--- src/rtl/mips_pkg.sv ---
// Shared MIPS pipeline types: ALU opcodes, EX-stage control bundle, register-zero index.
package mips_pkg;

  localparam logic [3:0] ALU_AND = 4'b0000;
  localparam logic [3:0] ALU_OR  = 4'b0001;
  localparam logic [3:0] ALU_ADD = 4'b0010;
  localparam logic [3:0] ALU_SUB = 4'b0011;

  localparam int REG_ZERO = 0;

  typedef struct packed {
    logic reg_write;
    logic mem_read;
    logic mem_write;
    logic mem_to_reg;
    logic branch;
  } ex_ctrl_t;

  localparam ex_ctrl_t EX_CTRL_NOP = '0;

endpackage

--- src/rtl/id_ex_stage_if.sv ---
// ID/EX boundary bundle: decode-side valid/ready handshake, forwarding sources and EX-stage outputs.
interface id_ex_stage_if #(
  parameter int DW = 32,
  parameter int RW = 5
);
  logic          in_valid;
  logic          in_ready;
  logic [DW-1:0] id_rs_data;
  logic [DW-1:0] id_rt_data;
  logic [DW-1:0] id_imm;
  logic [RW-1:0] id_rs;
  logic [RW-1:0] id_rt;
  logic [RW-1:0] id_rd;
  logic [3:0]    id_alu_ctrl;
  logic          id_alu_src;
  logic          id_reg_write;
  logic          id_mem_read;
  logic          id_mem_write;
  logic          id_mem_to_reg;
  logic          id_branch;
  logic          flush;
  logic          exmem_reg_write;
  logic [RW-1:0] exmem_rd;
  logic [DW-1:0] exmem_res;
  logic          memwb_reg_write;
  logic [RW-1:0] memwb_rd;
  logic [DW-1:0] memwb_data;
  logic          ex_valid;
  logic [DW-1:0] operand1;
  logic [DW-1:0] operand2;
  logic [3:0]    alu_ctrl;
  logic [DW-1:0] ex_store_data;
  logic [RW-1:0] ex_rd;
  logic          ex_reg_write;
  logic          ex_mem_read;
  logic          ex_mem_write;
  logic          ex_mem_to_reg;
  logic          ex_branch;
  logic          stall;

  modport slave (
    input  in_valid, id_rs_data, id_rt_data, id_imm, id_rs, id_rt, id_rd,
           id_alu_ctrl, id_alu_src, id_reg_write, id_mem_read, id_mem_write,
           id_mem_to_reg, id_branch, flush,
           exmem_reg_write, exmem_rd, exmem_res, memwb_reg_write, memwb_rd, memwb_data,
    output in_ready, ex_valid, operand1, operand2, alu_ctrl, ex_store_data, ex_rd,
           ex_reg_write, ex_mem_read, ex_mem_write, ex_mem_to_reg, ex_branch, stall
  );

  modport master (
    output in_valid, id_rs_data, id_rt_data, id_imm, id_rs, id_rt, id_rd,
           id_alu_ctrl, id_alu_src, id_reg_write, id_mem_read, id_mem_write,
           id_mem_to_reg, id_branch, flush,
           exmem_reg_write, exmem_rd, exmem_res, memwb_reg_write, memwb_rd, memwb_data,
    input  in_ready, ex_valid, operand1, operand2, alu_ctrl, ex_store_data, ex_rd,
           ex_reg_write, ex_mem_read, ex_mem_write, ex_mem_to_reg, ex_branch, stall
  );

endinterface

--- src/rtl/fwd_sel.sv ---
// Operand forwarding mux: EX/MEM beats MEM/WB beats register file; r0 never forwarded.
// Purely combinational, no backpressure.
module fwd_sel
  import mips_pkg::*;
#(
  parameter int DW = 32,
  parameter int RW = 5
) (
  input  logic [RW-1:0] idx,
  input  logic [DW-1:0] rf_data,
  input  logic          exmem_reg_write,
  input  logic [RW-1:0] exmem_rd,
  input  logic [DW-1:0] exmem_res,
  input  logic          memwb_reg_write,
  input  logic [RW-1:0] memwb_rd,
  input  logic [DW-1:0] memwb_data,
  output logic [DW-1:0] data
);

  logic exmem_hit;
  logic memwb_hit;

  assign exmem_hit = exmem_reg_write && (exmem_rd != RW'(REG_ZERO)) && (exmem_rd == idx);
  assign memwb_hit = memwb_reg_write && (memwb_rd != RW'(REG_ZERO)) && (memwb_rd == idx);

  always_comb begin
    data = rf_data;
    if (exmem_hit) begin
      data = exmem_res;
    end else if (memwb_hit) begin
      data = memwb_data;
    end
  end

endmodule

--- src/rtl/id_ex_stage.sv ---
// ID/EX pipeline register with operand forwarding; one cycle accept-to-EX latency.
// Backpressure: in_ready drops for one cycle on a load-use hazard (bubble inserted); flush forces a bubble.
module id_ex_stage
  import mips_pkg::*;
#(
  parameter int DW = 32,
  parameter int RW = 5
) (
  input logic         clk,
  input logic         rst_n,
  id_ex_stage_if.slave bus
);

  logic          valid_q;
  ex_ctrl_t      ctrl_q;
  ex_ctrl_t      id_ctrl;
  logic [RW-1:0] rs_q;
  logic [RW-1:0] rt_q;
  logic [RW-1:0] rd_q;
  logic [DW-1:0] rs_data_q;
  logic [DW-1:0] rt_data_q;
  logic [DW-1:0] imm_q;
  logic [3:0]    alu_ctrl_q;
  logic          alu_src_q;
  logic          load_use;
  logic          rt_used;
  logic [DW-1:0] rs_fwd;
  logic [DW-1:0] rt_fwd;

  assign id_ctrl = '{reg_write:  bus.id_reg_write,
                     mem_read:   bus.id_mem_read,
                     mem_write:  bus.id_mem_write,
                     mem_to_reg: bus.id_mem_to_reg,
                     branch:     bus.id_branch};

  // rt only matters when it feeds the ALU or is the store data
  assign rt_used  = !bus.id_alu_src || bus.id_mem_write;
  assign load_use = valid_q && ctrl_q.mem_read && (rd_q != RW'(REG_ZERO)) && bus.in_valid &&
                    ((rd_q == bus.id_rs) || ((rd_q == bus.id_rt) && rt_used));

  assign bus.in_ready = bus.flush || !load_use;
  assign bus.stall    = !bus.in_ready;

  always_ff @(posedge clk or negedge rst_n) begin
    if (!rst_n) begin
      valid_q    <= 1'b0;
      ctrl_q     <= EX_CTRL_NOP;
      rs_q       <= '0;
      rt_q       <= '0;
      rd_q       <= '0;
      rs_data_q  <= '0;
      rt_data_q  <= '0;
      imm_q      <= '0;
      alu_ctrl_q <= ALU_AND;
      alu_src_q  <= 1'b0;
    end else if (bus.flush || load_use || !bus.in_valid) begin
      valid_q <= 1'b0;
      ctrl_q  <= EX_CTRL_NOP;
    end else begin
      valid_q    <= 1'b1;
      ctrl_q     <= id_ctrl;
      rs_q       <= bus.id_rs;
      rt_q       <= bus.id_rt;
      rd_q       <= bus.id_rd;
      rs_data_q  <= bus.id_rs_data;
      rt_data_q  <= bus.id_rt_data;
      imm_q      <= bus.id_imm;
      alu_ctrl_q <= bus.id_alu_ctrl;
      alu_src_q  <= bus.id_alu_src;
    end
  end

  fwd_sel #(.DW(DW), .RW(RW)) u_fwd_rs (
    .idx             (rs_q),
    .rf_data         (rs_data_q),
    .exmem_reg_write (bus.exmem_reg_write),
    .exmem_rd        (bus.exmem_rd),
    .exmem_res       (bus.exmem_res),
    .memwb_reg_write (bus.memwb_reg_write),
    .memwb_rd        (bus.memwb_rd),
    .memwb_data      (bus.memwb_data),
    .data            (rs_fwd)
  );

  fwd_sel #(.DW(DW), .RW(RW)) u_fwd_rt (
    .idx             (rt_q),
    .rf_data         (rt_data_q),
    .exmem_reg_write (bus.exmem_reg_write),
    .exmem_rd        (bus.exmem_rd),
    .exmem_res       (bus.exmem_res),
    .memwb_reg_write (bus.memwb_reg_write),
    .memwb_rd        (bus.memwb_rd),
    .memwb_data      (bus.memwb_data),
    .data            (rt_fwd)
  );

  assign bus.ex_valid      = valid_q;
  assign bus.operand1      = rs_fwd;
  assign bus.operand2      = alu_src_q ? imm_q : rt_fwd;
  assign bus.ex_store_data = rt_fwd;
  assign bus.alu_ctrl      = alu_ctrl_q;
  assign bus.ex_rd         = rd_q;
  assign bus.ex_reg_write  = valid_q && ctrl_q.reg_write;
  assign bus.ex_mem_read   = valid_q && ctrl_q.mem_read;
  assign bus.ex_mem_write  = valid_q && ctrl_q.mem_write;
  assign bus.ex_mem_to_reg = valid_q && ctrl_q.mem_to_reg;
  assign bus.ex_branch     = valid_q && ctrl_q.branch;

endmodule
--- src/flat_wrapper.sv ---
// flat-port wrapper written by rule: the top's interface ports become plain ports
module id_ex_stage_flat import mips_pkg::*;
#(
  parameter int DW = 32,
  parameter int RW = 5
)
  (clk, rst_n, bus_in_valid, bus_id_rs_data, bus_id_rt_data, bus_id_imm, bus_id_rs, bus_id_rt, bus_id_rd, bus_id_alu_ctrl, bus_id_alu_src, bus_id_reg_write, bus_id_mem_read, bus_id_mem_write, bus_id_mem_to_reg, bus_id_branch, bus_flush, bus_exmem_reg_write, bus_exmem_rd, bus_exmem_res, bus_memwb_reg_write, bus_memwb_rd, bus_memwb_data, bus_in_ready, bus_ex_valid, bus_operand1, bus_operand2, bus_alu_ctrl, bus_ex_store_data, bus_ex_rd, bus_ex_reg_write, bus_ex_mem_read, bus_ex_mem_write, bus_ex_mem_to_reg, bus_ex_branch, bus_stall);
  id_ex_stage_if #(.DW(DW), .RW(RW)) bus_i ();
  input logic clk;
  input logic rst_n;
  input wire logic [$bits(bus_i.in_valid)-1:0] bus_in_valid;
  input wire logic [$bits(bus_i.id_rs_data)-1:0] bus_id_rs_data;
  input wire logic [$bits(bus_i.id_rt_data)-1:0] bus_id_rt_data;
  input wire logic [$bits(bus_i.id_imm)-1:0] bus_id_imm;
  input wire logic [$bits(bus_i.id_rs)-1:0] bus_id_rs;
  input wire logic [$bits(bus_i.id_rt)-1:0] bus_id_rt;
  input wire logic [$bits(bus_i.id_rd)-1:0] bus_id_rd;
  input wire logic [$bits(bus_i.id_alu_ctrl)-1:0] bus_id_alu_ctrl;
  input wire logic [$bits(bus_i.id_alu_src)-1:0] bus_id_alu_src;
  input wire logic [$bits(bus_i.id_reg_write)-1:0] bus_id_reg_write;
  input wire logic [$bits(bus_i.id_mem_read)-1:0] bus_id_mem_read;
  input wire logic [$bits(bus_i.id_mem_write)-1:0] bus_id_mem_write;
  input wire logic [$bits(bus_i.id_mem_to_reg)-1:0] bus_id_mem_to_reg;
  input wire logic [$bits(bus_i.id_branch)-1:0] bus_id_branch;
  input wire logic [$bits(bus_i.flush)-1:0] bus_flush;
  input wire logic [$bits(bus_i.exmem_reg_write)-1:0] bus_exmem_reg_write;
  input wire logic [$bits(bus_i.exmem_rd)-1:0] bus_exmem_rd;
  input wire logic [$bits(bus_i.exmem_res)-1:0] bus_exmem_res;
  input wire logic [$bits(bus_i.memwb_reg_write)-1:0] bus_memwb_reg_write;
  input wire logic [$bits(bus_i.memwb_rd)-1:0] bus_memwb_rd;
  input wire logic [$bits(bus_i.memwb_data)-1:0] bus_memwb_data;
  output wire logic [$bits(bus_i.in_ready)-1:0] bus_in_ready;
  output wire logic [$bits(bus_i.ex_valid)-1:0] bus_ex_valid;
  output wire logic [$bits(bus_i.operand1)-1:0] bus_operand1;
  output wire logic [$bits(bus_i.operand2)-1:0] bus_operand2;
  output wire logic [$bits(bus_i.alu_ctrl)-1:0] bus_alu_ctrl;
  output wire logic [$bits(bus_i.ex_store_data)-1:0] bus_ex_store_data;
  output wire logic [$bits(bus_i.ex_rd)-1:0] bus_ex_rd;
  output wire logic [$bits(bus_i.ex_reg_write)-1:0] bus_ex_reg_write;
  output wire logic [$bits(bus_i.ex_mem_read)-1:0] bus_ex_mem_read;
  output wire logic [$bits(bus_i.ex_mem_write)-1:0] bus_ex_mem_write;
  output wire logic [$bits(bus_i.ex_mem_to_reg)-1:0] bus_ex_mem_to_reg;
  output wire logic [$bits(bus_i.ex_branch)-1:0] bus_ex_branch;
  output wire logic [$bits(bus_i.stall)-1:0] bus_stall;
  assign bus_i.in_valid = bus_in_valid;
  assign bus_i.id_rs_data = bus_id_rs_data;
  assign bus_i.id_rt_data = bus_id_rt_data;
  assign bus_i.id_imm = bus_id_imm;
  assign bus_i.id_rs = bus_id_rs;
  assign bus_i.id_rt = bus_id_rt;
  assign bus_i.id_rd = bus_id_rd;
  assign bus_i.id_alu_ctrl = bus_id_alu_ctrl;
  assign bus_i.id_alu_src = bus_id_alu_src;
  assign bus_i.id_reg_write = bus_id_reg_write;
  assign bus_i.id_mem_read = bus_id_mem_read;
  assign bus_i.id_mem_write = bus_id_mem_write;
  assign bus_i.id_mem_to_reg = bus_id_mem_to_reg;
  assign bus_i.id_branch = bus_id_branch;
  assign bus_i.flush = bus_flush;
  assign bus_i.exmem_reg_write = bus_exmem_reg_write;
  assign bus_i.exmem_rd = bus_exmem_rd;
  assign bus_i.exmem_res = bus_exmem_res;
  assign bus_i.memwb_reg_write = bus_memwb_reg_write;
  assign bus_i.memwb_rd = bus_memwb_rd;
  assign bus_i.memwb_data = bus_memwb_data;
  assign bus_in_ready = bus_i.in_ready;
  assign bus_ex_valid = bus_i.ex_valid;
  assign bus_operand1 = bus_i.operand1;
  assign bus_operand2 = bus_i.operand2;
  assign bus_alu_ctrl = bus_i.alu_ctrl;
  assign bus_ex_store_data = bus_i.ex_store_data;
  assign bus_ex_rd = bus_i.ex_rd;
  assign bus_ex_reg_write = bus_i.ex_reg_write;
  assign bus_ex_mem_read = bus_i.ex_mem_read;
  assign bus_ex_mem_write = bus_i.ex_mem_write;
  assign bus_ex_mem_to_reg = bus_i.ex_mem_to_reg;
  assign bus_ex_branch = bus_i.ex_branch;
  assign bus_stall = bus_i.stall;
  id_ex_stage #(.DW(DW), .RW(RW)) u_core (.clk(clk), .rst_n(rst_n), .bus(bus_i));
endmodule
--- config.mk ---
export PLATFORM = ihp-sg13g2
export DESIGN_NAME = id_ex_stage_flat
export DESIGN_NICKNAME = d
export VERILOG_FILES = /design/src/rtl/mips_pkg.sv /design/src/rtl/id_ex_stage_if.sv /design/src/rtl/fwd_sel.sv /design/src/rtl/id_ex_stage.sv /design/src/flat_wrapper.sv
export SDC_FILE = /design/constraint.sdc
export NUM_CORES = 1
export LEC_CHECK = 0
export BUFFER_PORTS_ARGS = -buffer_cell sg13g2_buf_2
export CAP_MARGIN = 20
export CELL_PAD_IN_SITES_DETAIL_PLACEMENT = 0
export CELL_PAD_IN_SITES_GLOBAL_PLACEMENT = 1
export CORE_UTILIZATION = 35
export CTS_CLUSTER_SIZE = 7
export DETAILED_ROUTE_END_ITERATION = 7
export PLACE_DENSITY_LB_ADDON = 0.1
export REMOVE_ABC_BUFFERS = 1
export SLEW_MARGIN = 10
export SYNTH_ARGS = -nofsm -noshare
export SYNTH_HDL_FRONTEND = slang
export SYNTH_SLANG_ARGS = --single-unit
--- constraint.sdc ---
create_clock -name clk -period 1.9 [get_ports clk]
set_clock_uncertainty 0.2 [all_clocks]
set_input_delay 0.19 -clock clk [delete_from_list [all_inputs] [get_ports clk]]
set_output_delay 0.19 -clock clk [all_outputs]
set_load 0.01 [all_outputs]
--- ihp-sg13g2_excerpts/config.mk ---
# Excerpt of ihp-sg13g2/config.mk
# The design's config.mk overrides what is set with ?=.
export DONT_USE_CELLS += \
sg13g2_lgcp_1 \
sg13g2_sighold \
sg13g2_slgcp_1 \
sg13g2_dfrbp_2
export MIN_ROUTING_LAYER    ?= Metal2
export MAX_ROUTING_LAYER    ?= Metal5
--- ihp-sg13g2_excerpts/tech.lef ---
# Excerpt of ihp-sg13g2/lef/sg13g2_tech.lef
LAYER Metal2
  TYPE ROUTING ;
  DIRECTION VERTICAL ;
  PITCH 0.48 ;
  WIDTH 0.20 ;
END Metal2
LAYER Metal3
  TYPE ROUTING ;
  DIRECTION HORIZONTAL ;
  PITCH 0.42 ;
  WIDTH 0.20 ;
END Metal3
LAYER Metal4
  TYPE ROUTING ;
  DIRECTION VERTICAL ;
  PITCH 0.48 ;
  WIDTH 0.20 ;
END Metal4
LAYER Metal5
  TYPE ROUTING ;
  DIRECTION HORIZONTAL ;
  PITCH 0.42 ;
  WIDTH 0.20 ;
END Metal5
# Excerpt of ihp-sg13g2/lef/sg13g2_stdcell.lef
SITE CoreSite
  CLASS CORE ;
  SIZE 0.48 BY 3.78 ;
END CoreSite
--- ihp-sg13g2_excerpts/setRC.tcl ---
# Excerpt of ihp-sg13g2/setRC.tcl
# Resistance in kohm and capacitance in pF, per um of wire. Final timing uses extracted values instead.
set_layer_rc -layer Metal2 -resistance 2.53519E-03 -capacitance 1.69121E-04
set_layer_rc -layer Metal3 -resistance 1.54329E-03 -capacitance 1.82832E-04
set_layer_rc -layer Metal4 -resistance 6.31424E-04 -capacitance 1.66454E-04
set_layer_rc -layer Metal5 -resistance 6.84051E-04 -capacitance 8.57431E-05
set_wire_rc -signal -resistance 2.07259E-03 -capacitance 1.73072E-04
set_wire_rc -clock -resistance 2.48603E-03 -capacitance 1.44812E-04
--- ihp-sg13g2_excerpts/cells.lib ---
/* An excerpt, not the whole library; the values are those that the flow read. Cells: for some kinds
   of gate, the type with the most total area after synthesis (run 1). It also covers part of the
   worst setup path after synthesis (run 1). Some of that path's arcs have their delay table, with
   only the index points near the path's slews and loads. Where several tables fit an arc's edges,
   the slowest sets its delay; tables that set no delay on this path are left out. Everything else
   is left out. */
/* ihp-sg13g2/lib/sg13g2_stdcell_typ_1p20V_25C.lib */
library (sg13g2_stdcell_typ_1p20V_25C) {
  delay_model : table_lookup;
  capacitive_load_unit (1,pf);
  leakage_power_unit : "1pW";
  time_unit : "1ns";
  voltage_unit : "1V";
  input_threshold_pct_fall : 50;
  input_threshold_pct_rise : 50;
  nom_temperature : 25;
  nom_voltage : 1.2;
  output_threshold_pct_fall : 50;
  output_threshold_pct_rise : 50;
  slew_lower_threshold_pct_fall : 20;
  slew_lower_threshold_pct_rise : 20;
  slew_upper_threshold_pct_fall : 80;
  slew_upper_threshold_pct_rise : 80;
  operating_conditions (sg13g2_stdcell_typ_1p20V_25C) {
    process : 1;
    temperature : 25;
    voltage : 1.2;
  }
  lu_table_template (TIMING_DELAY_7x7ds1) {
    variable_1 : input_net_transition;
    variable_2 : total_output_net_capacitance;
  }
  cell (sg13g2_a21oi_1) {
    area : 9.072;
    cell_leakage_power : 114.477;
    pin (Y) {
      direction : "output";
      function : "!((A1*A2)+B1)";
      max_capacitance : 0.3;
    }
    pin (A1) {
      direction : "input";
      capacitance : 0.00301392;
    }
    pin (A2) {
      direction : "input";
      capacitance : 0.00304949;
    }
    pin (B1) {
      direction : "input";
      capacitance : 0.00287829;
    }
  }
  cell (sg13g2_and2_1) {
    area : 9.072;
    pin (X) {
      direction : "output";
      function : "(A*B)";
      max_capacitance : 0.3;
      timing () {
        related_pin : "B";
        timing_sense : positive_unate;
        timing_type : combinational;
        cell_rise (TIMING_DELAY_7x7ds1) {
          index_1 ("0.0966, 0.174");
          index_2 ("0.001, 0.0234");
          values ( \
            "0.101782, 0.171414", \
            "0.12286, 0.19369" \
          );
        }
      }
    }
    pin (A) {
      direction : "input";
      capacitance : 0.00254256;
    }
    pin (B) {
      direction : "input";
      capacitance : 0.00253612;
    }
  }
  cell (sg13g2_buf_8) {
    area : 23.5872;
    pin (X) {
      direction : "output";
      function : "A";
      max_capacitance : 2.4;
      timing () {
        related_pin : "A";
        timing_sense : positive_unate;
        timing_type : combinational;
        cell_rise (TIMING_DELAY_7x7ds1) {
          index_1 ("0.0186, 0.0966");
          index_2 ("0.001, 0.1872, 0.312");
          values ( \
            "0.0558704, 0.128711, 0.172578", \
            "0.0936785, 0.167695, 0.211413" \
          );
        }
      }
    }
    pin (A) {
      direction : "input";
      capacitance : 0.00856578;
    }
  }
  cell (sg13g2_dfrbpq_1) {
    area : 48.9888;
    cell_leakage_power : 510.516;
    pin (Q) {
      direction : "output";
      function : "IQ";
      max_capacitance : 0.3;
    }
    pin (CLK) {
      direction : "input";
      capacitance : 0.00276968;
    }
    pin (D) {
      direction : "input";
      capacitance : 0.00141962;
    }
    pin (RESET_B) {
      direction : "input";
      capacitance : 0.00508666;
    }
    ff (IQ,IQN) {
      clear : "RESET_B'";
      clocked_on : "CLK";
      next_state : "D";
    }
  }
  cell (sg13g2_inv_1) {
    area : 5.4432;
    cell_leakage_power : 63.0032;
    pin (Y) {
      direction : "output";
      function : "!(A)";
      max_capacitance : 0.3;
    }
    pin (A) {
      direction : "input";
      capacitance : 0.00286745;
    }
  }
  cell (sg13g2_mux2_1) {
    area : 18.144;
    cell_leakage_power : 246.339;
    pin (X) {
      direction : "output";
      function : "(!S*A0)+(S*A1)";
      max_capacitance : 0.3;
      timing () {
        related_pin : "S";
        timing_sense : negative_unate;
        timing_type : combinational;
        when : "(A0 * !A1)";
        cell_fall (TIMING_DELAY_7x7ds1) {
          index_1 ("0.0186, 0.0966");
          index_2 ("0.001, 0.0234");
          values ( \
            "0.138607, 0.204684", \
            "0.171992, 0.237997" \
          );
        }
      }
    }
    pin (A0) {
      direction : "input";
      capacitance : 0.00278055;
    }
    pin (A1) {
      direction : "input";
      capacitance : 0.00288461;
    }
    pin (S) {
      direction : "input";
      capacitance : 0.00505031;
    }
  }
  cell (sg13g2_or2_1) {
    area : 9.072;
    pin (X) {
      direction : "output";
      function : "(A+B)";
      max_capacitance : 0.3;
      timing () {
        related_pin : "A";
        timing_sense : positive_unate;
        timing_type : combinational;
        cell_fall (TIMING_DELAY_7x7ds1) {
          index_1 ("0.0186, 0.0966");
          index_2 ("0.001, 0.0234, 0.039");
          values ( \
            "0.0927283, 0.157376, 0.193404", \
            "0.122088, 0.187558, 0.223618" \
          );
        }
      }
    }
    pin (A) {
      direction : "input";
      capacitance : 0.00246875;
    }
    pin (B) {
      direction : "input";
      capacitance : 0.00229712;
    }
  }
}
Use of the excerpt's cells after synthesis (run 1) --
Instances and area:
- dfrbpq_1 | count 122, area 5976.6 um^2
- mux2_1 | count 193, area 3501.8 um^2
- a21oi_1 | count 72, area 653.2 um^2
- inv_1 | count 86, area 468.1 um^2
- buf_8 | count 16, area 377.4 um^2
- and2_1 | count 6, area 54.4 um^2
- or2_1 | count 1, area 9.1 um^2
- other types (21) | count 189, area 2404.0 um^2
- all cells | count 685, area 13444.7 um^2

Worst setup path after synthesis (run 1), arc by arc --
Ideal clock, no wire load.
Launch: kind register -> output, clock arrival at the launching flip-flop 0.0000 ns
Arc by arc:
- dfrbpq_1 | arc CLK->Q, edges rise->fall, input slew 0.0000 ns, fanout 4, output load 0.0132 pF, cell delay 0.1752 ns
- or2_1 | arc A->X, edges fall->fall, input slew 0.0495 ns, fanout 1, output load 0.0030 pF, cell delay 0.1100 ns
- a221oi_1 | arc B2->Y, edges fall->rise, input slew 0.0281 ns, fanout 2, output load 0.0052 pF, cell delay 0.1488 ns
- and2_1 | arc B->X, edges rise->rise, input slew 0.1350 ns, fanout 1, output load 0.0039 pF, cell delay 0.1212 ns
- buf_4 | arc A->X, edges rise->rise, input slew 0.0326 ns, fanout 5, output load 0.0315 pF, cell delay 0.1033 ns
- buf_8 | arc A->X, edges rise->rise, input slew 0.0485 ns, fanout 10, output load 0.0510 pF, cell delay 0.0900 ns
- mux2_1 | arc S->X, edges rise->fall, input slew 0.0397 ns, fanout 2, output load 0.0060 pF, cell delay 0.1622 ns
- a221oi_1 | arc B2->Y, edges fall->rise, input slew 0.0434 ns, fanout 1, output load 0.0100 pF, cell delay 0.1969 ns
At the end point: arrival time 1.1078 ns, required time 1.5100 ns, slack 0.4022 ns

==> impl_results.md, run 1 <==
* NetSw at about 2.0 mW
* Max-slew headroom at between 90% and 100%
* HP Class: input port to flop
* Row Count at slightly above 50
* N_diodes at 0
* Worst-Skew Late Latency at approximately 360 ps
* CP Data Required Time at 1510 ps
* Crit path kind: flop to primary output
* Seq/Total Area, Yosys at 44.5%
* GPL Wtd Cong at approximately 0.58
* Starting Density at 35.7%
* CTS tree: done
* Total grt overflow at 0
* Avg Synthesized Cell Area at between 15 and 20 µm²
* Routed length per instance at slightly above 30 µm
* Die Area at roughly 53000 µm²
* Post-Route Setup TNS at -6760 ps
* Clk buf depth at 3
* Die W at roughly 230 µm
* Tapcell count at 0
* Yosys cell types at 28
* # setup viols final at just over 90
* Final Util at between 50% and 60%
* Hold_sp: bus_flush
* DP Area at roughly 16000 µm²
* Startpoint Class: flop
* Buf+Inv Stages, Crit Path at 3
* GR Util All Layers at around a tenth
* CORE AREA at ~38000 µm²
* Via count at 7030
* Global-route wire length before repair at ~58000 µm
* Share of layout cells above drive strength 1 at between 40% and 50%
* Largest stage delay on the critical path at between 200 and 250 ps
* Routed Antenna Nets at 0
* Yosys warns at 1
* P per Cell Area at about 440 nW/µm²
* Post-synthesis cell area at around 13000 µm²
* Layout Nets at around 1500
* Fillcell total at about 2000
* H-Tree Depth at 5
* Final Cycle Share at 110%
* Reg-to-reg startpoint: u_core.bus.ex_rd[2]
* Vias per inst at between 5 and 6
* Slew Viols, Final at 0
* I/O Buffers at about 310
* Most common cell after layout, fill and taps aside: buf_2
* Flip-flop and latch area at between 5000 and 6000 µm²
* Largest net degree at the start of global routing at 17
* Slowest CP cell: nor4_2
* Clock share of power at 36.7%
* Commonest non-fill, non-tap cells in the layout: buf_2, mux2_1, dlygate4sd3_1, dfrbpq_1, inv_1
* Num Clock Sinks at 122
* Crit-path cells: xor2_1, nor4_2, and2_2, buf_2, buf_16, mux2_1, a221oi_1, buf_2
* Synth Register Bits at 122
* Hold slack at 60.9 ps
* Max-fanout violation count at 1
* # DRC at 0
* Final WS setup at -187 ps
* Dpl cells at around 1100
* CP arrival at ~1700 ps
* Outcome: finished with violations
* Die height at around 230 µm
* Power, Total at 9.50 mW
* RSZ-0062 raised after global routing: true
* FMAX at around 480 MHz
* IO Count at between 300 and 400
* Syn Inst Count at about 690
* Worst setup EP type: primary output
* CTS Buf Count at between 40 and 50
* First-pass DRT Iterations at 7
* Max FO, Critical Path at 8
* Final wirelength at 38900 µm
* Most Frequent Cell on Critical Path: buf_2
* Worst setup startpoint: u_core.rt_q[1]
* DPL Wire Length at approximately 30000 µm
* Min Tclk post-route at about 2100 ps
* Sw frac at between 20% and 30%
* Area Growth Syn to Fin at 60.2%
* Gate power share at between 20% and 30%
* Number of global-route vias before repair at approximately 7900
* Int Pwr at roughly 7.5 mW
* Max-cap violations at 0
* Setup slack at placement at -65.8 ps
* Post-Layout Cell Count at 1286
* Starting DRT DRC Count at ~340
* Initial antenna violation count at 0
* Leakage power at about 1200 nW
* Slew @ Worst Pin at around 240 ps
* Clock root cell: buf_8
* Failing checks: fanout limit, setup timing
* Multi-input logic area at 6260 µm²
* Delay-heaviest family, CP: simple AND/OR/NAND/NOR gates
* Worst-path clk slew at approximately 20 ps
* VDD IR max at ~9.7 mV
* Sequential Power Share at between 40% and 50%
* Final Hold Fails at 0
* Finished Cell Area at 21500 µm²
==> Yosys cell counts <==
library cell | instances | share of area, %
mux2_1 | 193 | 26
dfrbpq_1 | 122 | 44
inv_1 | 86 | 3.5
a21oi_1 | 72 | 4.9
nor2_1 | 38 | 2.1
nor3_1 | 34 | 2.3
a221oi_1 | 33 | 3.6
xor2_1 | 21 | 2.3
buf_8 | 16 | 2.8
buf_2 | 11 | 0.74
buf_1 | 9 | 0.49
buf_16 | 9 | 3.0
xnor2_1 | 8 | 0.86
buf_4 | 7 | 0.76
and2_1 | 6 | 0.40
nor4_2 | 4 | 0.65
nand3_1 | 3 | 0.20
o21ai_1 | 2 | 0.13
or4_1 | 2 | 0.22
a22oi_1 | 1 | 0.081
nand2_1 | 1 | 0.054
nand2b_1 | 1 | 0.067
nand4_1 | 1 | 0.081
nor2b_1 | 1 | 0.067
nor2b_2 | 1 | 0.094
nor4_1 | 1 | 0.081
or2_1 | 1 | 0.067
or3_1 | 1 | 0.094
==> power groups by stage <==
stage	Combinational [mW]	Sequential, mW	Clock (mW)
after floorplan	0.965	4.01	0
after detailed placement	1.60	4.04	0
after global placement	1.61	4.04	0
after global routing	2.15	4.05	3.68
final	1.99	4.02	3.49
after CTS	1.93	4.02	3.54
==> cell type report <==
type | count | area share, %
Timing Repair Buffer | 598 | 33.8
Multi-Input combinational cell | 425 | 29.1
Sequential cell | 122 | 27.8
Clock buffer | 49 | 6.98
Inverter | 86 | 2.17
Clock inverter | 6 | 0.152
==> routing by layer <==
metal / wire length, µm / track usage, %
Metal5: 84 / 0
Metal4: 381 / 0
Metal3: 18400 / 16.3
Metal2: 20100 / 22.4
==> worst reg2reg max path, stage by stage, from the launching register on <==
cell and delay [ps]:
dfrbpq_1 220, xor2_1 130, nor4_2 170, a22oi_1 120
o21ai_1 170, buf_8 140, buf_8 90, buf_4 100
buf_4 130, mux2_1 180
==> cells by family after synthesis <==
logic type / share of synthesized area [%]
flops: 44.5
compound gates: 8.64
buf+inv: 11.3
mux: 26.0
xor+xnor: 3.13
simple gates: 6.42
==> sequential cells by signal, summed over array words and instances, names as in the netlist, 4 cells and up <==
signal,count
u_core.imm_q,32
u_core.rs_data_q,32
u_core.rt_data_q,32
u_core.bus.ex_rd,5
u_core.ctrl_q,5
u_core.rs_q,5
u_core.rt_q,5
u_core.bus.alu_ctrl,4
==> repair_timing <==
action | 4_1_cts | 5_1_grt
pin swaps | 56 | 29
endpoints found under the setup margin | 104 | 104
hold endpoints to repair | 125 | 0
gates cloned | 0 | 0
setup buffers | 32 | 19
resized for setup | 119 | 45
hold buffers | 122 | 0
==> path summary, 6_finish.rpt <==
kind	slack, ps	cells after the start	end
worst min register to register	110	1	u_core.imm_q[18]
worst min-delay path	60	6	u_core.ctrl_q[3]
worst max-delay path	-190	8	bus_operand2[6]
worst max register to register	120	9	u_core.imm_q[19]
max in group asynchronous	710	4	u_core.ctrl_q[3]
min in group asynchronous	240	2	u_core.bus.alu_ctrl[1]
No activity file was read; power rests on OpenSTA's default activity.
==> inputs of run 2 (changes only) <==
REMOVE_ABC_BUFFERS = default   (was 1)
==> run 2 against run 1 <==
Against the previous run:
- critical path type unchanged
- the flow still finishes with violations (fanout limit, setup timing)
- wire length is 2.8% higher
- register-to-register slack improved by 30 ps
- critical endpoint is now bus_operand2[16]
- first-iteration DRC count increased by 8.8%
- final cell count grew 1.7%
- non-clock buffer count grew 22
==> impl_results.md, run 2 (synthesis results as in run 1) <==
* IO Count at about 310
* CORE AREA at ~38000 µm²
* Routed Antenna Nets at 0
* I/O Buffers at around 310
* Routed length per instance at 30.6 µm
* Sequential Power Share at approximately two fifths
* Worst Reg-to-Reg Cells at 9
* Int Pwr at 7.59 mW
* Worst-Skew Late Latency at 370 ps
* Power, Total at between 9 and 10 mW
* Slew Viols, Final at 0
* Crit path kind: flop to primary output
* CP arrival at around 1700 ps
* Clock share of power at a little over a third
* Max FO, Critical Path at 7
* # setup viols final at between 90 and 100
* FMAX at 474 MHz
* Register-to-register setup slack at around 150 ps
* Area Growth Syn to Fin at 66.1%
* CTS Buf Count at 49
* Worst-path clk slew at roughly 20 ps
* Min Tclk post-route at 2110 ps
* Max-fanout violation count at 1
* Final Hold Fails at 0
* Number of global-route vias before repair at between 7000 and 8000
* Outcome: finished with violations
* GPL Wtd Cong at about 0.57
* Global-route wire length before repair at just under 60000 µm
* CTS tree: done
* Largest net degree at the start of global routing at 17
* Die Area at around 53000 µm²
* Total grt overflow at 0
* Sw frac at approximately a fifth
* Max-cap violations at 0
* Final WS setup at -209 ps
* Num Clock Sinks at roughly 120
* CP Data Required Time at between 1500 and 2000 ps
* Share of layout cells above drive strength 1 at a little over two fifths
* VDD IR max at slightly below 5 mV
* Crit-path cells: or2_1, a221oi_1, and2_2, buf_16, buf_16, buf_1, mux2_1, a221oi_1, buf_2
* Starting Density at around 36%
* Gate power share at 21.6%
* Layout Nets at approximately 1500
* Vias per inst at about 5.5
* CP Capture Point: bus_operand2[16]
* HP Class: input port to flop
* Reg-to-reg startpoint: u_core.bus.ex_rd[2]
* Failing checks: fanout limit, setup timing
* Die W at 231 µm
* R2r endpoint: u_core.rs_data_q[15]
* Biggest regs: u_core.imm_q: 32 flops, u_core.rs_data_q: 32 flops, u_core.rt_data_q: 32 flops
* Final Util at between 50% and 60%
* N_diodes at 0
* First-pass DRT Iterations at 5
* Via count at approximately 7200
* Initial antenna violation count at 0
* Final Cycle Share at 111%
* Worst setup EP type: primary output
* RSZ-0062 raised after global routing: true
* Max-slew headroom at 90.7%
* Clk buf depth at 3
* Clock root cell: buf_8
* Commonest non-fill, non-tap cells in the layout: buf_2, mux2_1, dlygate4sd3_1, dfrbpq_1, inv_1
* Leakage power at 1190 nW
* Post-Route Setup TNS at -6720 ps
* Slowest CP cell: dfrbpq_2
* H-Tree Depth at 5
* Tapcell count at 0
* Starting DRT DRC Count at 369
* Die height at about 230 µm
* # DRC at 0
* Most common cell after layout, fill and taps aside: buf_2
* Worst setup startpoint: u_core.rt_q[0]
* NetSw at ~2.0 mW
* Final wirelength at 40000 µm
* Slew @ Worst Pin at between 200 and 250 ps
* GR Util All Layers at under 10%
* DPL Wire Length at between 30000 and 40000 µm
* Row Count at 51
* P per Cell Area at roughly 430 nW/µm²
* Startpoint Class: flop
* Syn_nets at just under 900
* Largest stage delay on the critical path at around 200 ps
## run 2: cell types whose count changed in the layout (fill, tap and decap cells not counted), sizes merged
| cell | change |
|---|---|
| buf | +22 |
## run 2: what timing repair did
| action | in CTS | in global routing |
|---|---|---|
| setup buffers | 39 | 37 |
| setup endpoints to repair | 104 | 104 |
| gates resized for setup | 184 | 72 |
| pin swaps | 60 | 48 |
| hold buffers | 122 | 0 |
| hold endpoints to repair | 123 | 0 |
## run 2: how the worst min path moves through the flow
stage | from | end | slack (ps) | depth (start not counted)
5_1_grt | bus_flush | u_core.rt_q[3] | 100 | 6
4_1_cts | bus_flush | u_core.alu_src_q | 30 | 5
6_report | bus_flush | u_core.alu_src_q | 100 | 6
3_5_place_dp | u_core.imm_q[25] | u_core.imm_q[25] | 110 | 1
2_1_floorplan | bus_id_branch | u_core.ctrl_q[0] | 70 | 2
3_3_place_gp | u_core.rs_data_q[13] | u_core.rs_data_q[13] | 110 | 1
## run 2: routing by layer
layer | vias up | wire [µm] | GRT usage, % | part of all wire [%]
Metal5 | - | 0 | 0 | 0
Metal4 | 0 | 703 | 0.0973 | 1.8
Metal3 | 89 | 17300 | 15.1 | 43
Metal2 | 3349 | 21900 | 24.1 | 55
Metal1 | 3739 | - | - | -
## run 2: stage by stage
stage               area (µm²)  hold slack (ps)  std cells  worst slack, ps
floorplan                13400             73.4        685              402
global placement         16500              109       1064             46.8
detailed placement       16500              111       1065            -38.8
CTS                      21700             30.1       1280             -192
global route             22300             98.6       1308             -310
finish                   22300              105       1308             -209
## run 2: power by group through the flow
stage               clock network (mW)  logic (mW)  registers (mW)
detailed placement                   0        1.62            4.04
finish                            3.50        2.07            4.02
global placement                     0        1.63            4.04
floorplan                            0       0.931            3.99
global route                      3.68        2.22            4.05
CTS                               3.54        2.01            4.03
## run 2: cell type report
cell class	instances	area, µm²
inverters	86	468
multi-input cells	425	6430
clock buffers	49	1500
clock inverters	6	32.7
repair buffers	620	7900
fillers	1988	15300
flip-flops and latches	122	5990
## run 2: worst max-delay path: cells and delay by family, from the launching register on
family	cells	cell delay (ps)
buffers and inverters	4	370
AO/OA/AOI/OAI	2	310
AND/OR/NAND/NOR	2	310
flip-flops	1	200
multiplexers	1	160
==> inputs of run 3 (changes only) <==
BUFFER_PORTS_ARGS = default   (was -buffer_cell sg13g2_buf_2)
DONT_BUFFER_PORTS = 1   (was default)
SYNTH_HIERARCHICAL = 1   (was default)
TNS_END_PERCENT = 100   (was default)
==> run 3 against run 2 <==
Against the previous run:
- the run ends with hold timing, fanout limit, setup timing unresolved
- sequential cell count stayed put
- fmax is 4.4% higher
- sequential share of layout area is 8.4 points higher
- worst hold slack worse by 370 ps
- sequential power hardly changed
- die area is 3.4% lower
- power is 7.4% lower
- largest power group unchanged
==> impl_results.md, run 3 <==
* Outcome: finished with violations
* Failing checks: hold timing, fanout limit, setup timing
* Crit path depth at 8
* Startpoint Class: flop
* Most common cell after layout, fill and taps aside: mux2_1
* Most Frequent Cell on Critical Path: mux2_1
* Max FO, Critical Path at 6
* Slew @ Worst Pin at 322 ps
* Largest net degree at the start of global routing at around 120
* Vias per inst at about 6.4
* Wl on Metal2 at 17000 µm
* Routed length per instance at roughly 42 µm
* Via count at between 4000 and 5000
* Leakage power at ~1400 nW
* Area Growth Syn to Fin at 32.0%
* Post-synthesis cell area at about 13000 µm²
* Tapcell count at 0
* Hold slack at -268 ps
* Synth Register Bits at 122
* Min Tclk post-route at about 2000 ps
* Max-fanout violation count at 1
* Worst Reg-to-Reg Cells at 8
* GR Util All Layers at ~8.1%
* Clk buf depth at 3
* Share of layout cells above drive strength 1 at a little over a fifth
* Metal4 Usage GRT at less than 1%
* Register-to-register setup slack at ~90 ps
* DPL Wire Length at roughly 24000 µm
* Reg-to-reg startpoint: u_core/bus.ex_rd[3]
* FMAX at 495 MHz
* Avg Synthesized Cell Area at about 25 µm²
* Commonest non-fill, non-tap cells in the layout: mux2_1, dlygate4sd3_1, dfrbpq_1, buf_8, buf_2
* Die W at between 200 and 250 µm
* Gr busiest metal: Metal2
* Yosys cell types at 26
* CORE AREA at about 36000 µm²
* P per Cell Area at roughly 520 nW/µm²
* # DRC at 0
* Worst setup startpoint: u_core/rt_q[4]
* Biggest regs: u_core/imm_q: 32 flops, u_core/rs_data_q: 32 flops, u_core/rt_data_q: 32 flops
* Crit-path cells: or2_1, o21ai_1, and4_2, buf_8, buf_1, mux2_1, mux2_1, mux2_1
* IO Count at about 310
* N_diodes at 0
* Starting DRT DRC Count at between 200 and 250
* Worst-Skew Late Latency at 360 ps
* Synth area leader: dfrbpq_1
* Max-slew headroom at just under 90%
* Post-Route Setup TNS at -4290 ps
* Seq/Total Area, Yosys at between 40% and 50%
* First-pass DRT Iterations at 4
* Die Area at around 50000 µm²
* Final Hold Fails at between 100 and 150
* Top-area cell type share of the netlist area at between 40% and 50%
* Number of global-route vias before repair at ~5600
* Yosys warns at 6
* Routed Antenna Nets at 0
* Final WS setup at -120 ps
* CTS Buf Count at a little under 50
* Global-route wire length before repair at 46100 µm
* Final Cycle Share at 106%
* Metal2 Usage GRT at between 10% and 20%
* Top cells by area, synth: dfrbpq_1, mux2_1, buf_16
* Crit path kind: flop to primary output
* GPL Wtd Cong at 0.566
* Num Clock Sinks at between 100 and 150
* Multi-input logic area at slightly below 6000 µm²
* Flip-flop and latch area at between 5000 and 6000 µm²
* Worst setup EP type: primary output
* Clock root cell: buf_8
* Row Count at 50
* Die height at between 200 and 250 µm
* Initial antenna violation count at 0
* Most numerous cell in the Yosys netlist: mux2_1
* Slowest CP cell: and4_2
* Starting Density at between 30% and 40%
* Syn Inst Count at 508
* VDD IR max at 11.2 mV
* Largest stage delay on the critical path at 230 ps
* Synth cell count leaders: mux2_1, dfrbpq_1, xor2_1
* Final wirelength at 32000 µm
* H-Tree Depth at 5
* Fillcell total at ~2000
* Max-cap violations at 0
* I/O Buffers at 0
* CP Capture Point: bus_operand2[25]
* HP Class: input port to asynchronous set/reset pin
* CP arrival at about 1600 ps
* GR Metal3 Demand/Resource at a little over an eighth
* Slew Viols, Final at 0
* # setup viols final at 75
* Buf+Inv Stages, Crit Path at 2
* Routed Metal3 length at 14700 µm
* Main synth FF type: dfrbpq_1
* CTS tree: done
* CP Data Required Time at approximately 1500 ps
* Delay-heaviest family, CP: multiplexers
* Final Util at a little under half
* Syn_nets at roughly 710
* R2r endpoint: u_core/imm_q[3]
* Metal4 wire length at ~340 µm
* Layout Nets at about 970
* RSZ-0062 raised after global routing: true
* Total grt overflow at 0
* Worst-path clk slew at 30 ps
run 3: cell count changes in the layout (fill, tap and decap cells not counted), moves of 9 or more:
cell	delta
mux2_2	+15
a21oi_2	-53
mux2_1	+68
buf_16	-16
buf_1	-47
a21oi_1	-16
nor3_1	-18
inv_1	-79
buf_8	-28
nor3_2	-9
a221oi_1	-33
nor2_2	-26
buf_2	-292
run 3: cells by family (layout without fill, tap and decap cells):
family,after synthesis,in the layout,synth area share [%]
XOR/XNOR,26,26,2.93
AO/OA/AOI/OAI,7,7,0.506
buffers and inverters,39,301,8.10
multiplexers,276,276,38.9
flip-flops,122,122,46.3
AND/OR/NAND/NOR,38,38,3.22
run 3: worst min path at each step:
stage	endpoint	slack, ps	start
final	u_core/imm_q[23]	-270	rst_n
after global routing	u_core/imm_q[23]	-280	rst_n
after CTS	u_core/imm_q[23]	-250	rst_n
after detailed placement	u_core/ctrl_q[1]	80	bus_id_mem_to_reg
after global placement	u_core/ctrl_q[0]	80	bus_id_branch
after floorplan	u_core/ctrl_q[0]	70	bus_id_branch
run 3: where the power goes:
| part | internal, mW | switching (mW) |
|---|---|---|
| clock | 2.50 | 1.02 |
| combinational | 0.836 | 0.486 |
| sequential | 3.88 | 0.157 |
run 3: final cells by class:
class                   instances  area share, %
multi-input cells             347           34.7
flip-flops and latches        122           35.2
repair buffers                239           20.9
clock inverters                 6          0.192
inverters                       7          0.224
clock buffers                  49           8.83
run 3: worst register-to-register path, delay by kind of cell, from the launching register on:
kind | cells | stage delay, ps
mux | 1 | 220
xor+xnor | 1 | 140
compound gates | 2 | 260
flops | 1 | 240
buf+inv | 3 | 480
simple gates | 1 | 150
run 3: through the flow:
stage | power [mW] | cell area (µm²) | instances | worst slack [ps] | hold slack (ps)
floorplan | 4.90 | 12900 | 508 | 338 | 73.4
detailed placement | 5.13 | 12800 | 563 | 92.0 | 76.6
finish | 8.88 | 17000 | 770 | -120 | -268
global placement | 5.13 | 12800 | 563 | 138 | 77.3
CTS | 8.92 | 16900 | 761 | -130 | -251
global route | 9.19 | 17000 | 770 | -205 | -277
run 3: what timing repair did:
| item | in CTS | in global routing |
|---|---|---|
| pin swaps | 6 | 9 |
| hold endpoints to repair | 243 | 115 |
| hold buffers | 122 | 1 |
| gates resized for setup | 67 | 19 |
| setup buffers | 21 | 8 |
| endpoints found under the setup margin | 96 | 161 |
run 3: per-layer routing:
metal | up-vias | part of all wire [%]
Metal4 | 0 | 1.0
Metal5 | - | 0
Metal3 | 43 | 46
Metal1 | 2459 | -
Metal2 | 2400 | 53
